==> src/rtl/vme_bus_arbiter.sv <==
// Two-requester arbiter in front of a single VME-style memory port.
// Requesters A and B share one downstream channel with a single
// transaction outstanding at a time. Simultaneous requests alternate
// round-robin. A transaction with no downstream completion is aborted
// after TIMEOUT wait cycles and reported to the requester as an error.
module vme_bus_arbiter #(
  parameter int ADDR_W  = 8,
  parameter int TIMEOUT = 15
) (
  input  logic              clk,
  input  logic              rst,
  // requester A
  input  logic              a_req_rd,
  input  logic              a_req_wr,
  input  logic [ADDR_W-1:0] a_addr,
  input  logic [31:0]       a_wr_data,
  output logic [31:0]       a_rd_data,
  output logic              a_done,
  output logic              a_err,
  // requester B
  input  logic              b_req_rd,
  input  logic              b_req_wr,
  input  logic [ADDR_W-1:0] b_addr,
  input  logic [31:0]       b_wr_data,
  output logic [31:0]       b_rd_data,
  output logic              b_done,
  output logic              b_err,
  // downstream bus
  output logic [ADDR_W-1:0] vme_addr,
  output logic [31:0]       vme_wr_data,
  output logic              vme_rd_mem,
  output logic              vme_wr_mem,
  input  logic [31:0]       vme_rd_data,
  input  logic              vme_rd_done,
  input  logic              vme_wr_done
);

  typedef enum logic [1:0] {
    ST_IDLE,
    ST_ISSUE,
    ST_WAIT,
    ST_DONE
  } state_t;

  localparam logic [7:0] TIMEOUT_CNT = 8'(TIMEOUT);

  state_t              state_q, state_d;
  logic                grant_b_q;   // current transaction owner: 1 = B
  logic                last_b_q;    // round-robin pointer: 1 = B was granted last
  logic                is_wr_q;     // current transaction direction
  logic                err_q;       // current transaction timed out
  logic [7:0]          cnt_q;
  logic [ADDR_W-1:0]   addr_q;
  logic [31:0]         wdata_q;
  logic [31:0]         a_rd_q, b_rd_q;

  logic a_req, b_req, pick_b, match_done, timeout_hit;

  assign a_req       = a_req_rd | a_req_wr;
  assign b_req       = b_req_rd | b_req_wr;
  // B wins when alone, or on a tie when A was the last one granted.
  assign pick_b      = b_req & (~a_req | ~last_b_q);
  // Only a completion of the type matching the issued strobe counts.
  assign match_done  = is_wr_q ? vme_wr_done : vme_rd_done;
  assign timeout_hit = (cnt_q == TIMEOUT_CNT);

  // Next-state logic for the transaction sequencer.
  always_comb begin
    // NOTE: every always_comb output gets a default first so no path
    // leaves it unassigned, which would otherwise infer a latch.
    state_d = state_q;
    case (state_q)
      ST_IDLE:  if (a_req || b_req) state_d = ST_ISSUE;
      ST_ISSUE: state_d = ST_WAIT;
      ST_WAIT:  if (match_done || timeout_hit) state_d = ST_DONE;
      ST_DONE:  state_d = ST_IDLE;
      default:  state_d = ST_IDLE;
    endcase
  end

  // State register plus the grant, request capture, wait counter and
  // read-data registers, all advanced by the current state.
  always_ff @(posedge clk) begin
    // NOTE: sequential state uses non-blocking assignments so every
    // register samples pre-edge values regardless of statement order.
    if (rst) begin
      state_q   <= ST_IDLE;
      grant_b_q <= 1'b0;
      last_b_q  <= 1'b1;           // favour A on the first tie
      is_wr_q   <= 1'b0;
      err_q     <= 1'b0;
      cnt_q     <= '0;
      addr_q    <= '0;
      wdata_q   <= '0;
      a_rd_q    <= '0;
      b_rd_q    <= '0;
    end else begin
      state_q <= state_d;
      case (state_q)
        ST_IDLE: begin
          if (a_req || b_req) begin
            grant_b_q <= pick_b;
            last_b_q  <= pick_b;
            // A simultaneous read and write request is serviced as a write.
            is_wr_q   <= pick_b ? b_req_wr  : a_req_wr;
            addr_q    <= pick_b ? b_addr    : a_addr;
            wdata_q   <= pick_b ? b_wr_data : a_wr_data;
            cnt_q     <= '0;
          end
        end
        ST_ISSUE: cnt_q <= '0;
        ST_WAIT: begin
          cnt_q <= cnt_q + 8'd1;
          if (match_done) begin
            err_q <= 1'b0;
            if (!is_wr_q) begin
              if (grant_b_q) b_rd_q <= vme_rd_data;
              else           a_rd_q <= vme_rd_data;
            end
          end else if (timeout_hit) begin
            err_q <= 1'b1;
            if (!is_wr_q) begin
              if (grant_b_q) b_rd_q <= 32'hFFFF_FFFF;
              else           a_rd_q <= 32'hFFFF_FFFF;
            end
          end
        end
        default: ;
      endcase
    end
  end

  // Strobes and completion pulses decode directly from registered state.
  assign vme_rd_mem  = (state_q == ST_ISSUE) & ~is_wr_q;
  assign vme_wr_mem  = (state_q == ST_ISSUE) &  is_wr_q;
  assign vme_addr    = addr_q;
  assign vme_wr_data = wdata_q;

  assign a_done    = (state_q == ST_DONE) & ~grant_b_q;
  assign b_done    = (state_q == ST_DONE) &  grant_b_q;
  assign a_err     = a_done & err_q;
  assign b_err     = b_done & err_q;
  assign a_rd_data = a_rd_q;
  assign b_rd_data = b_rd_q;

endmodule

==> config.mk <==
export PLATFORM = asap7
export DESIGN_NAME = vme_bus_arbiter
export DESIGN_NICKNAME = d
export VERILOG_FILES = /design/src/rtl/vme_bus_arbiter.sv
export SDC_FILE = /design/constraint.sdc
export NUM_CORES = 1
export LEC_CHECK = 0
export ABC_AREA = 1
export BUFFER_PORTS_ARGS = -buffer_cell BUFx2_ASAP7_75t_R
export CAP_MARGIN = 5
export CORE_MARGIN = 1.2
export CORE_UTILIZATION = 55
export CORNER = TC
export CTS_BUF_LIST = BUFx8_ASAP7_75t_R
export DETAILED_ROUTE_END_ITERATION = 12
export GPL_TIMING_DRIVEN = 0
export PLACE_DENSITY = 0.81
export SLEW_MARGIN = 20
export SYNTH_ARGS = -nofsm -noshare
export SYNTH_HDL_FRONTEND = slang
export SYNTH_SLANG_ARGS = --single-unit
==> constraint.sdc <==
# times in ps, capacitances in fF
create_clock -name clk -period 370 [get_ports clk]
set_clock_uncertainty 15 [all_clocks]
set_input_delay 74 -clock clk [delete_from_list [all_inputs] [get_ports clk]]
set_output_delay 74 -clock clk [all_outputs]
set_load 1 [all_outputs]
==> impl_summary.txt, run 1 <==
----------------------------------------------------
[Status]
  Result of the run ... completed

[Placed design]
  Routability Congestion ... ~0.57
  Half-perimeter wire length of the detailed placement result ... 1810 microns
  Area of placed instances ... roughly 120 sq um
  Placed cells ... 1097
  Number of buffer cells added on primary ports ... roughly 230

[Die]
  Die width ... 15.8 microns
  Cell row count ... 48
  Placeable Area ... about 170 sq um
  Die area ... about 250 sq um
  Initial core utilization ... 0.571
  Die Height ... roughly 16 microns
  Number of I/O pins ... 230

[Synth]
  Fraction of registers with async set or reset after synthesis ... 0
  Syn_nets ... around 900
  Seq/Total Area, Yosys ... 0.350
  Cell area after synthesis ... roughly 100 sq um
  Synthesized area per cell ... 0.127 sq um
  Yosys cell types ... 27
  Synth warn ... 1
  Top post-synthesis cells by area ... DFFHQNx1_ASAP7_75t_R, AOI21x1_ASAP7_75t_R, NAND3x1_ASAP7_75t_R
  Yosys top cell area share ... 0.350
  Flip-flop and latch count after synthesis ... between 100 and 150
  Main flop type after synthesis ... DFFHQNx1_ASAP7_75t_R
  Gate count after technology mapping ... between 700 and 800
  Library cell occupying the most area in the post-synthesis netlist ... DFFHQNx1_ASAP7_75t_R

[Clock network]
  CTS Sinks ... around 120
  Clock buffers created by TritonCTS ... 17
  Depth of the CTS H-tree ... 4
  Clock latency reported for the late side of the worst-skew pair ... between 60 and 70 ps
  Cell chosen for the clock root ... BUFx8_ASAP7_75t_R
  Clock Pin Slew Worst Setup and Hold Paths ... roughly 15 ps
  Clock Path Buffers ... 2
  TritonCTS clock tree ... built
  Number of hold buffers added after cts ... 0
  Number of buffers inserted by post-CTS setup repair ... 0
  Post-cts gate resize count ... 0

[Worst setup path]
  Endpoint type of the worst setup path ... register
  Data arrival, critical path ... roughly 340 ps
  Crit Path Category ... register to register
  WP data required ... approximately 400 ps
  Setup slack, reg-to-reg ... 59 ps
  Critical path, cell by cell ... INVx1, NAND2x1, AOI21x1, AOI21x1, BUFx6f, BUFx12f, OAI21x1, AOI21x1
  Slowest cell on the critical path ... DFFHQNx1_ASAP7_75t_R
  Maximum fanout encountered on the critical timing path ... 10
  Largest stage delay on the critical path ... 70 ps
  CP most frequent cell ... AOI21x1_ASAP7_75t_R
  Startpoint type of the worst setup path ... register

[Power]
  Static leakage ... 108 nW
  Peak supply drop ... between 3 and 4 mV
  Power density over the cells ... 9520 nW/um^2

[Detailed routing]
  Via Count ... about 7400
  Routed wire length per instance ... 1.99 microns
  Number of nets with antenna violations after detailed routing ... 0
  Ratio of routed vias to standard cells ... between 6 and 7
  TritonRoute pass-1 iters ... 3
  M4 wire length ... ~340 microns
  WL M3 ... 974 microns
  Sum of routed wire segments on M2 ... ~800 microns
  Drt first-iter violations ... around 170
  Total routed wirelength ... between 2000 and 2500 microns
  Detailed-route DRC error count ... 0

[Cells and area]
  Final instance area ... 122 sq um
  Fraction of layout instances using a drive strength above 1 ... 0.334
  Non-filler instance count after layout ... between 1000 and 1500
  Layout overhead on the synthesized area ... 24.0%
  Number of filler instances in the final layout ... 902
  Net count of the finished layout ... 1140
  Final core utilization ... 0.708
  Ant. Diodes ... 0

[STA]
  Count of pins over their slew limit ... 0
  Highest clock rate ... around 3200 MHz
  Portion of the clock cycle consumed by the worst path in the final layout ... 0.842
  Setup repair after global routing missed its margin ... false
  Max_slew headroom ... 0.752
  Slew @ Worst Pin ... around 79 ps
  Post-Route Setup TNS ... 0 ps
  Shortest period the worst path allows ... ~310 ps
  Number of hold violations in the final report ... 0
  Final setup violation count ... 0

[GRT]
  Total congestion overflow ... 0
  Number of global-route vias before repair ... between 7000 and 8000
  Global-route wire length before repair ... ~3400 microns
  Largest net degree at the start of global routing ... 17
  Tot GR Track Use ... 0.109

[Worst hold path]
  Type of the most critical hold path ... primary input to register

[Run]
  Total of max-cap violations ... 0

----------------------------------------------------
-- synth_stat cells, types with 2 or more instances --
cell type	number
BUFx12f_ASAP7_75t_R	5
DFFHQNx1_ASAP7_75t_R	118
NOR2x1_ASAP7_75t_R	14
NAND2x2_ASAP7_75t_R	2
NAND2x1_ASAP7_75t_R	54
OA21x2_ASAP7_75t_R	5
INVx1_ASAP7_75t_R	123
NAND3x1_ASAP7_75t_R	64
INVx2_ASAP7_75t_R	3
AND3x1_ASAP7_75t_R	5
OR3x1_ASAP7_75t_R	2
AO21x1_ASAP7_75t_R	80
BUFx6f_ASAP7_75t_R	4
AND2x2_ASAP7_75t_R	8
BUFx2_ASAP7_75t_R	50
OAI21x1_ASAP7_75t_R	68
BUFx4f_ASAP7_75t_R	4
AOI21x1_ASAP7_75t_R	155
-- per-layer routing --
layer	GRT usage	part of all wire	up-vias
M1	-	-	3019
M2	0.225	0.35	3839
M3	0.197	0.43	442
M4	0.0727	0.15	133
M5	0.0460	0.068	2
M6	0	0	0
M7	0	0	-
-- critical path: cells and delay by family (launching register included) --
family | cells | cell delay, ps
buffers and inverters | 3 | 90
AOI/OAI and AO/OA | 4 | 73
DFF | 1 | 70
and+or+nand+nor | 1 | 42
-- cell families (layout without fill, tap and decap cells) --
logic type      after synthesis  after routing  share of synthesized area
buf+inv                     191            449                      0.119
simple gates                154            154                      0.187
compound gates              310            310                      0.344
flops                       118            118                      0.350
-- where the power goes --
part	internal [mW]	total, mW	leakage (nW)	switching [mW]
clock network	0.190	0.338	5.44	0.148
registers	0.436	0.454	26.2	0.0179
logic	0.137	0.368	76.5	0.231
total	0.763	1.16	108	0.397
-- placed cells by master, fill, tap and decap left out, types with 5 or more instances in the layout --
cell and n:
NAND2x1_ASAP7_75t_R 54, OAI21x1_ASAP7_75t_R 68, INVx2_ASAP7_75t_R 8, OA21x2_ASAP7_75t_R 5, BUFx12f_ASAP7_75t_R 5, NOR2x1_ASAP7_75t_R 14, AOI21x1_ASAP7_75t_R 155, INVx1_ASAP7_75t_R 123
NAND3x1_ASAP7_75t_R 64, BUFx8_ASAP7_75t_R 20, AND2x2_ASAP7_75t_R 8, BUFx2_ASAP7_75t_R 278, AO21x1_ASAP7_75t_R 80, AND3x1_ASAP7_75t_R 5, DFFHQNx1_ASAP7_75t_R 118
-- state kept, by name, indices dropped and copies added, names as in the netlist --
| signal | count |
|---|---|
| a_rd_data | 32 |
| b_rd_data | 32 |
| vme_wr_data | 32 |
| cnt_q | 8 |
| vme_addr | 8 |
| state_q | 2 |
| err_q | 1 |
| grant_b_q | 1 |
| is_wr_q | 1 |
| last_b_q | 1 |
-- through the flow --
step                hold slack (ps)  power, mW  setup WS [ps]
floorplan                      39.0      0.741           93.8
global placement               40.3      0.831           53.4
detailed placement             40.9      0.834           51.7
CTS                            18.7       1.16           59.4
global route                   16.9       1.19           48.0
finish                         18.4       1.16           58.6
-- path summary, 6_finish.rpt --
path,depth (start not counted),start,end
worst max-delay path,8,is_wr_q,a_rd_data[31]
worst min-delay path,3,a_addr[2],vme_addr[2]
worst max register to register,8,is_wr_q,a_rd_data[31]
worst min register to register,1,cnt_q[3],cnt_q[3]
-- final cells by class --
cell class | count | area, sq um | share of cell area
well taps | 96 | 2.80 | 0.0230
plain buffers | 64 | 6.09 | 0.0500
clock inverters | 10 | 0.671 | 0.00550
inverters | 127 | 5.64 | 0.0463
flip-flops and latches | 118 | 34.4 | 0.282
repair buffers | 228 | 16.6 | 0.136
clock buffers | 20 | 3.50 | 0.0287
multi-input cells | 464 | 52.2 | 0.428
Note: power is estimated with default switching activity, not from simulation.
==> inputs of run 2 (changes only) <==
clock period = 301 ps   (was 370 ps; I/O delays follow)
==> run 2 against run 1 <==
Maximum frequency rose by 6.4%. Non-clock buffer count rose by 2. Register-to-register slack got worse by 50 ps. Hold slack got worse by 14 ps. Die area did not move. Largest cell class unchanged. Wire length rose by 0.18%.
==> impl_summary.txt, run 2 (synthesis results as in run 1) <==
----------------------------------------------------
[Worst setup path]
  Maximum fanout encountered on the critical timing path ... 10
  Startpoint type of the worst setup path ... register
  Setup slack, reg-to-reg ... about 8 ps
  R2r startpoint ... is_wr_q
  Largest stage delay on the critical path ... between 70 and 80 ps
  Slowest cell on the critical path ... DFFHQNx1_ASAP7_75t_R
  WP data required ... about 330 ps
  Critical R2R Capture ... a_rd_data[31]
  CP most frequent cell ... AOI21x1_ASAP7_75t_R
  Reg2reg path depth ... 8
  Critical path, cell by cell ... INVx2, NAND2x2, AOI21x1, AOI21x1, BUFx6f, BUFx12f, OAI21x1, AOI21x1
  Endpoint type of the worst setup path ... register
  Data arrival, critical path ... 323 ps
  Crit Path Category ... register to register

[Detailed routing]
  TritonRoute pass-1 iters ... 3
  WL M3 ... 985 microns
  Routed wire length per instance ... around 2.0 microns
  Drt first-iter violations ... 164
  M4 wire length ... around 340 microns
  Via Count ... 7468
  Number of nets with antenna violations after detailed routing ... 0
  Ratio of routed vias to standard cells ... 6.61
  Sum of routed wire segments on M2 ... a little under 800 microns
  Total routed wirelength ... roughly 2200 microns
  Detailed-route DRC error count ... 0

[Power]
  Power density over the cells ... about 12000 nW/um^2
  Static leakage ... 109 nW
  Overall Power ... roughly 1.4 mW
  Peak supply drop ... 3.95 mV

[STA]
  Max_slew headroom ... 0.753
  Shortest period the worst path allows ... 293 ps
  Count of pins over their slew limit ... 0
  Slew @ Worst Pin ... 79.0 ps
  Setup repair after global routing missed its margin ... false
  Portion of the clock cycle consumed by the worst path in the final layout ... 0.973
  Worst hold slack after final layout ... approximately 4.4 ps
  Number of hold violations in the final report ... 0
  Highest clock rate ... about 3400 MHz
  Final setup violation count ... 0
  Post-Route Setup TNS ... 0 ps

[Run]
  Total of max-cap violations ... 0

[Cells and area]
  Net count of the finished layout ... ~1100
  Number of filler instances in the final layout ... roughly 900
  Most frequent cells in the layout ... BUFx2_ASAP7_75t_R, AOI21x1_ASAP7_75t_R, INVx1_ASAP7_75t_R
  Fraction of layout instances using a drive strength above 1 ... 0.339
  Ant. Diodes ... 0
  Commonest non-fill, non-tap cell in the layout ... BUFx2_ASAP7_75t_R
  Final instance area ... 122 sq um
  Layout overhead on the synthesized area ... 24.5%

[Placed design]
  Routability Congestion ... about 0.57
  Half-perimeter wire length of the detailed placement result ... between 1500 and 2000 microns
  Area of placed instances ... 118 sq um
  Number of buffer cells added on primary ports ... approximately 230

[GRT]
  Largest net degree at the start of global routing ... 17
  Number of global-route vias before repair ... a little over 7000
  Tot GR Track Use ... 0.109
  Global-route wire length before repair ... between 3000 and 4000 microns
  Total congestion overflow ... 0

[Clock network]
  Clock Path Buffers ... 2
  Cell chosen for the clock root ... BUFx8_ASAP7_75t_R
  TritonCTS clock tree ... built
  Depth of the CTS H-tree ... 4
  Clock Pin Slew Worst Setup and Hold Paths ... 14 ps
  Clock buffers created by TritonCTS ... 17
  CTS Sinks ... between 100 and 150
  Clock latency reported for the late side of the worst-skew pair ... 62 ps

[Die]
  Die area ... roughly 250 sq um
  Die Height ... roughly 16 microns
  Initial core utilization ... 0.571
  Die width ... 15.8 microns
  Cell row count ... between 40 and 50
  Placeable Area ... 172 sq um
  Number of I/O pins ... 230

[Worst hold path]
  Endpoint of the worst hold-timing path ... vme_addr[2]
  Hold Path Origin ... a_addr[2]
  Type of the most critical hold path ... primary input to register
  Worst hold path depth ... 3

[Status]
  Result of the run ... completed

----------------------------------------------------
[run 2: cell types whose count changed in the layout (fill, tap and decap cells not counted)]
cell / previous run / this run
INVx2_ASAP7_75t_R: 8 / 9
BUFx3_ASAP7_75t_R: 1 / 10
NAND2x1_ASAP7_75t_R: 54 / 52
NAND2x2_ASAP7_75t_R: 2 / 4
BUFx2_ASAP7_75t_R: 278 / 271
NOR2x1_ASAP7_75t_R: 14 / 13
NOR2x2_ASAP7_75t_R: 1 / 2
INVx1_ASAP7_75t_R: 123 / 122
[run 2: worst max-delay path: cells and delay by family (launching register included)]
family / cells / cell delay (ps)
buf+inv: 3 / 85
flops: 1 / 76
compound gates: 4 / 67
simple gates: 1 / 27
[run 2: how the worst max path moves through the flow]
stage | startpoint | to | slack, ps | cells past startpoint
after floorplan | state_q[1] | b_rd_data[10] | 26 | 11
after detailed placement | is_wr_q | a_rd_data[28] | -8 | 8
after CTS | is_wr_q | b_rd_data[4] | -5 | 6
final | is_wr_q | a_rd_data[31] | 8 | 8
after global placement | is_wr_q | a_rd_data[23] | -7 | 8
after global routing | state_q[0] | a_err | 0.3 | 3
[run 2: per-stage QoR]
step           utilization  cells  setup slack (ps)
2_1_floorplan            -    773              26.4
6_report             0.711   1129              8.20
4_1_cts              0.709   1127             -5.02
5_1_grt              0.711   1129             0.259
3_5_place_dp         0.684   1097             -8.38
3_3_place_gp         0.684   1097             -7.38
[run 2: layout make-up]
cell class,count,area (sq um),share of cell area
Multi-Input combinational cell,464,52.4,0.428
Sequential cell,118,34.4,0.281
Timing Repair Buffer,230,16.8,0.137
Buffer,64,6.20,0.0506
Inverter,127,5.66,0.0462
Clock buffer,20,3.50,0.0286
Tap cell,96,2.80,0.0229
Clock inverter,10,0.671,0.00548
[run 2: power by group]
group	switching [mW]	total, mW	internal (mW)
Sequential	0.0227	0.559	0.536
Combinational	0.285	0.457	0.172
Clock	0.182	0.416	0.234
[run 2: timing repair]
action	in CTS	in global routing
resized for setup	2	9
hold buffers	0	0
pin swaps	0	1
setup buffers	0	2
endpoints found under the setup margin	49	54
[run 2: routing by layer]
layer | GRT usage | vias up
M7 | 0 | -
M6 | 0 | 0
M5 | 0.0460 | 2
M4 | 0.0727 | 130
M3 | 0.197 | 436
M2 | 0.225 | 3877
M1 | - | 3023
==> inputs of run 3 (changes only) <==
CORE_ASPECT_RATIO = 0.9   (was not set)
RECOVER_POWER = 50   (was not set)
==> run 3 against run 2 <==
Register-to-register slack hardly changed. Hold slack improved by 0.76 ps. Critical endpoint is now vme_wr_data[15]. Largest power group unchanged. Non-clock buffer count down 1. First-iteration DRC count is 41% lower. Sequential share of layout area barely moved. Clock power is 7.5% higher.
==> impl_summary.txt, run 3 (synthesis results as in run 1) <==
----------------------------------------------------
[Clock network]
  Depth of the CTS H-tree ... 4
  Clock buffers created by TritonCTS ... 17
  Cell chosen for the clock root ... BUFx8_ASAP7_75t_R
  Number of hold buffers added after cts ... 0
  Clock Path Buffers ... 2
  TritonCTS clock tree ... built
  CTS Sinks ... 118
  Clock latency reported for the late side of the worst-skew pair ... roughly 63 ps
  Clock Pin Slew Worst Setup and Hold Paths ... approximately 16 ps

[Cells and area]
  Ant. Diodes ... 0
  Most frequent cells in the layout ... BUFx2_ASAP7_75t_R, AOI21x1_ASAP7_75t_R, INVx1_ASAP7_75t_R
  Final core utilization ... 0.703
  Layout overhead on the synthesized area ... 24.6%
  Number of filler instances in the final layout ... just under 1000
  Fraction of layout instances using a drive strength above 1 ... 0.340
  Net count of the finished layout ... 1141
  Commonest non-fill, non-tap cell in the layout ... BUFx2_ASAP7_75t_R
  Final instance area ... about 120 sq um
  Non-filler instance count after layout ... ~1100

[Worst setup path]
  End of the critical path ... vme_wr_data[15]
  Reg2reg path depth ... 7
  Maximum fanout encountered on the critical timing path ... 10
  Endpoint type of the worst setup path ... register
  Critical R2R Capture ... vme_wr_data[15]
  WP data required ... ~330 ps
  Setup slack, reg-to-reg ... 7 ps
  Data arrival, critical path ... between 300 and 400 ps
  R2r startpoint ... state_q[0]
  Crit Path Category ... register to register
  Startpoint type of the worst setup path ... register
  Setup crit start ... state_q[0]

[Placed design]
  Placed cells ... roughly 1100
  Routability Congestion ... between 0.5 and 0.6
  Area of placed instances ... about 120 sq um
  Worst-case setup slack after placement ... -4.83 ps
  Half-perimeter wire length of the detailed placement result ... approximately 1800 microns
  Number of buffer cells added on primary ports ... roughly 230

[STA]
  Final setup violation count ... 0
  Worst hold slack after final layout ... between 5 and 6 ps
  Portion of the clock cycle consumed by the worst path in the final layout ... 0.975
  Count of pins over their slew limit ... 0
  Least setup slack across all paths after layout ... around 7.5 ps
  Slew @ Worst Pin ... approximately 76 ps
  Shortest period the worst path allows ... 294 ps
  Post-Route Setup TNS ... 0 ps
  Highest clock rate ... approximately 3400 MHz
  Setup repair after global routing missed its margin ... true
  Number of hold violations in the final report ... 0
  Max_slew headroom ... 0.763

[Power]
  Power density over the cells ... between 10000 and 15000 nW/um^2
  Peak supply drop ... 4.90 mV
  Overall Power ... ~1.5 mW
  Static leakage ... approximately 110 nW

[Detailed routing]
  Number of nets with antenna violations after detailed routing ... 0
  Via Count ... about 7500
  Routed wire length per instance ... 2.01 microns
  Drt first-iter violations ... 96
  TritonRoute pass-1 iters ... 4
  Total routed wirelength ... 2270 microns
  Ratio of routed vias to standard cells ... 6.66
  Detailed-route DRC error count ... 0

[Die]
  Cell row count ... 46
  Placeable Area ... roughly 170 sq um
  Die area ... between 200 and 250 sq um
  Die Height ... approximately 15 microns
  Initial core utilization ... 0.564
  Die width ... roughly 16 microns
  Number of I/O pins ... 230

[GRT]
  Global-route wire length before repair ... approximately 3500 microns
  Largest net degree at the start of global routing ... 17
  Number of global-route vias before repair ... between 7000 and 8000
  Tot GR Track Use ... 0.111
  Total congestion overflow ... 0

[Status]
  Result of the run ... completed

[Worst hold path]
  Type of the most critical hold path ... primary input to register

[Run]
  Total of max-cap violations ... 0

----------------------------------------------------
run 3: worst min path at each step:
stage	from	endpoint	slack, ps	depth (start not counted)
final	a_wr_data[27]	vme_wr_data[27]	5	3
after global routing	a_addr[6]	vme_addr[6]	3	3
after CTS	a_wr_data[30]	vme_wr_data[30]	4	3
after detailed placement	cnt_q[3]	cnt_q[3]	41	1
after global placement	cnt_q[3]	cnt_q[3]	40	1
after floorplan	cnt_q[3]	cnt_q[3]	39	1
run 3: metal layers:
| metal | global-route usage | routed length [microns] | vias up |
|---|---|---|---|
| M1 | - | - | 3023 |
| M2 | 0.234 | 780 | 3875 |
| M4 | 0.0665 | 324 | 134 |
| M5 | 0.0429 | 139 | 0 |
| M6 | 0 | 0 | 0 |
| M7 | 0 | 0 | - |
| M3 | 0.206 | 1020 | 462 |
run 3: timing repair:
action / 4_1_cts / 5_1_grt
resized for setup: 1 / 6
setup endpoints to repair: 48 / 64
setup buffers: 0 / 1
run 3: report_power, final:
group	switching (mW)	internal, mW	total, mW
Sequential	0.0227	0.536	0.559
Combinational	0.286	0.170	0.455
Clock	0.197	0.250	0.447
run 3: cell type report:
cell class / count / area (sq um) / share of cell area
clock buffer: 21 / 3.67 / 0.0300
multi-input combinational: 464 / 52.4 / 0.428
clock inverter: 11 / 0.889 / 0.00726
inverter: 127 / 5.66 / 0.0462
sequential: 118 / 34.4 / 0.281
tap: 92 / 2.68 / 0.0219
buffer: 64 / 6.12 / 0.0500
timing repair buffer: 229 / 16.7 / 0.136
run 3: worst max-delay path, cell delays in order (launching register included):
cell and delay [ps]:
DFFHQNx1_ASAP7_75t_R 74, AND2x2_ASAP7_75t_R 37, INVx1_ASAP7_75t_R 19, NOR2x2_ASAP7_75t_R 21
INVx2_ASAP7_75t_R 26, BUFx2_ASAP7_75t_R 49, AOI21x1_ASAP7_75t_R 19, AOI21x1_ASAP7_75t_R 14
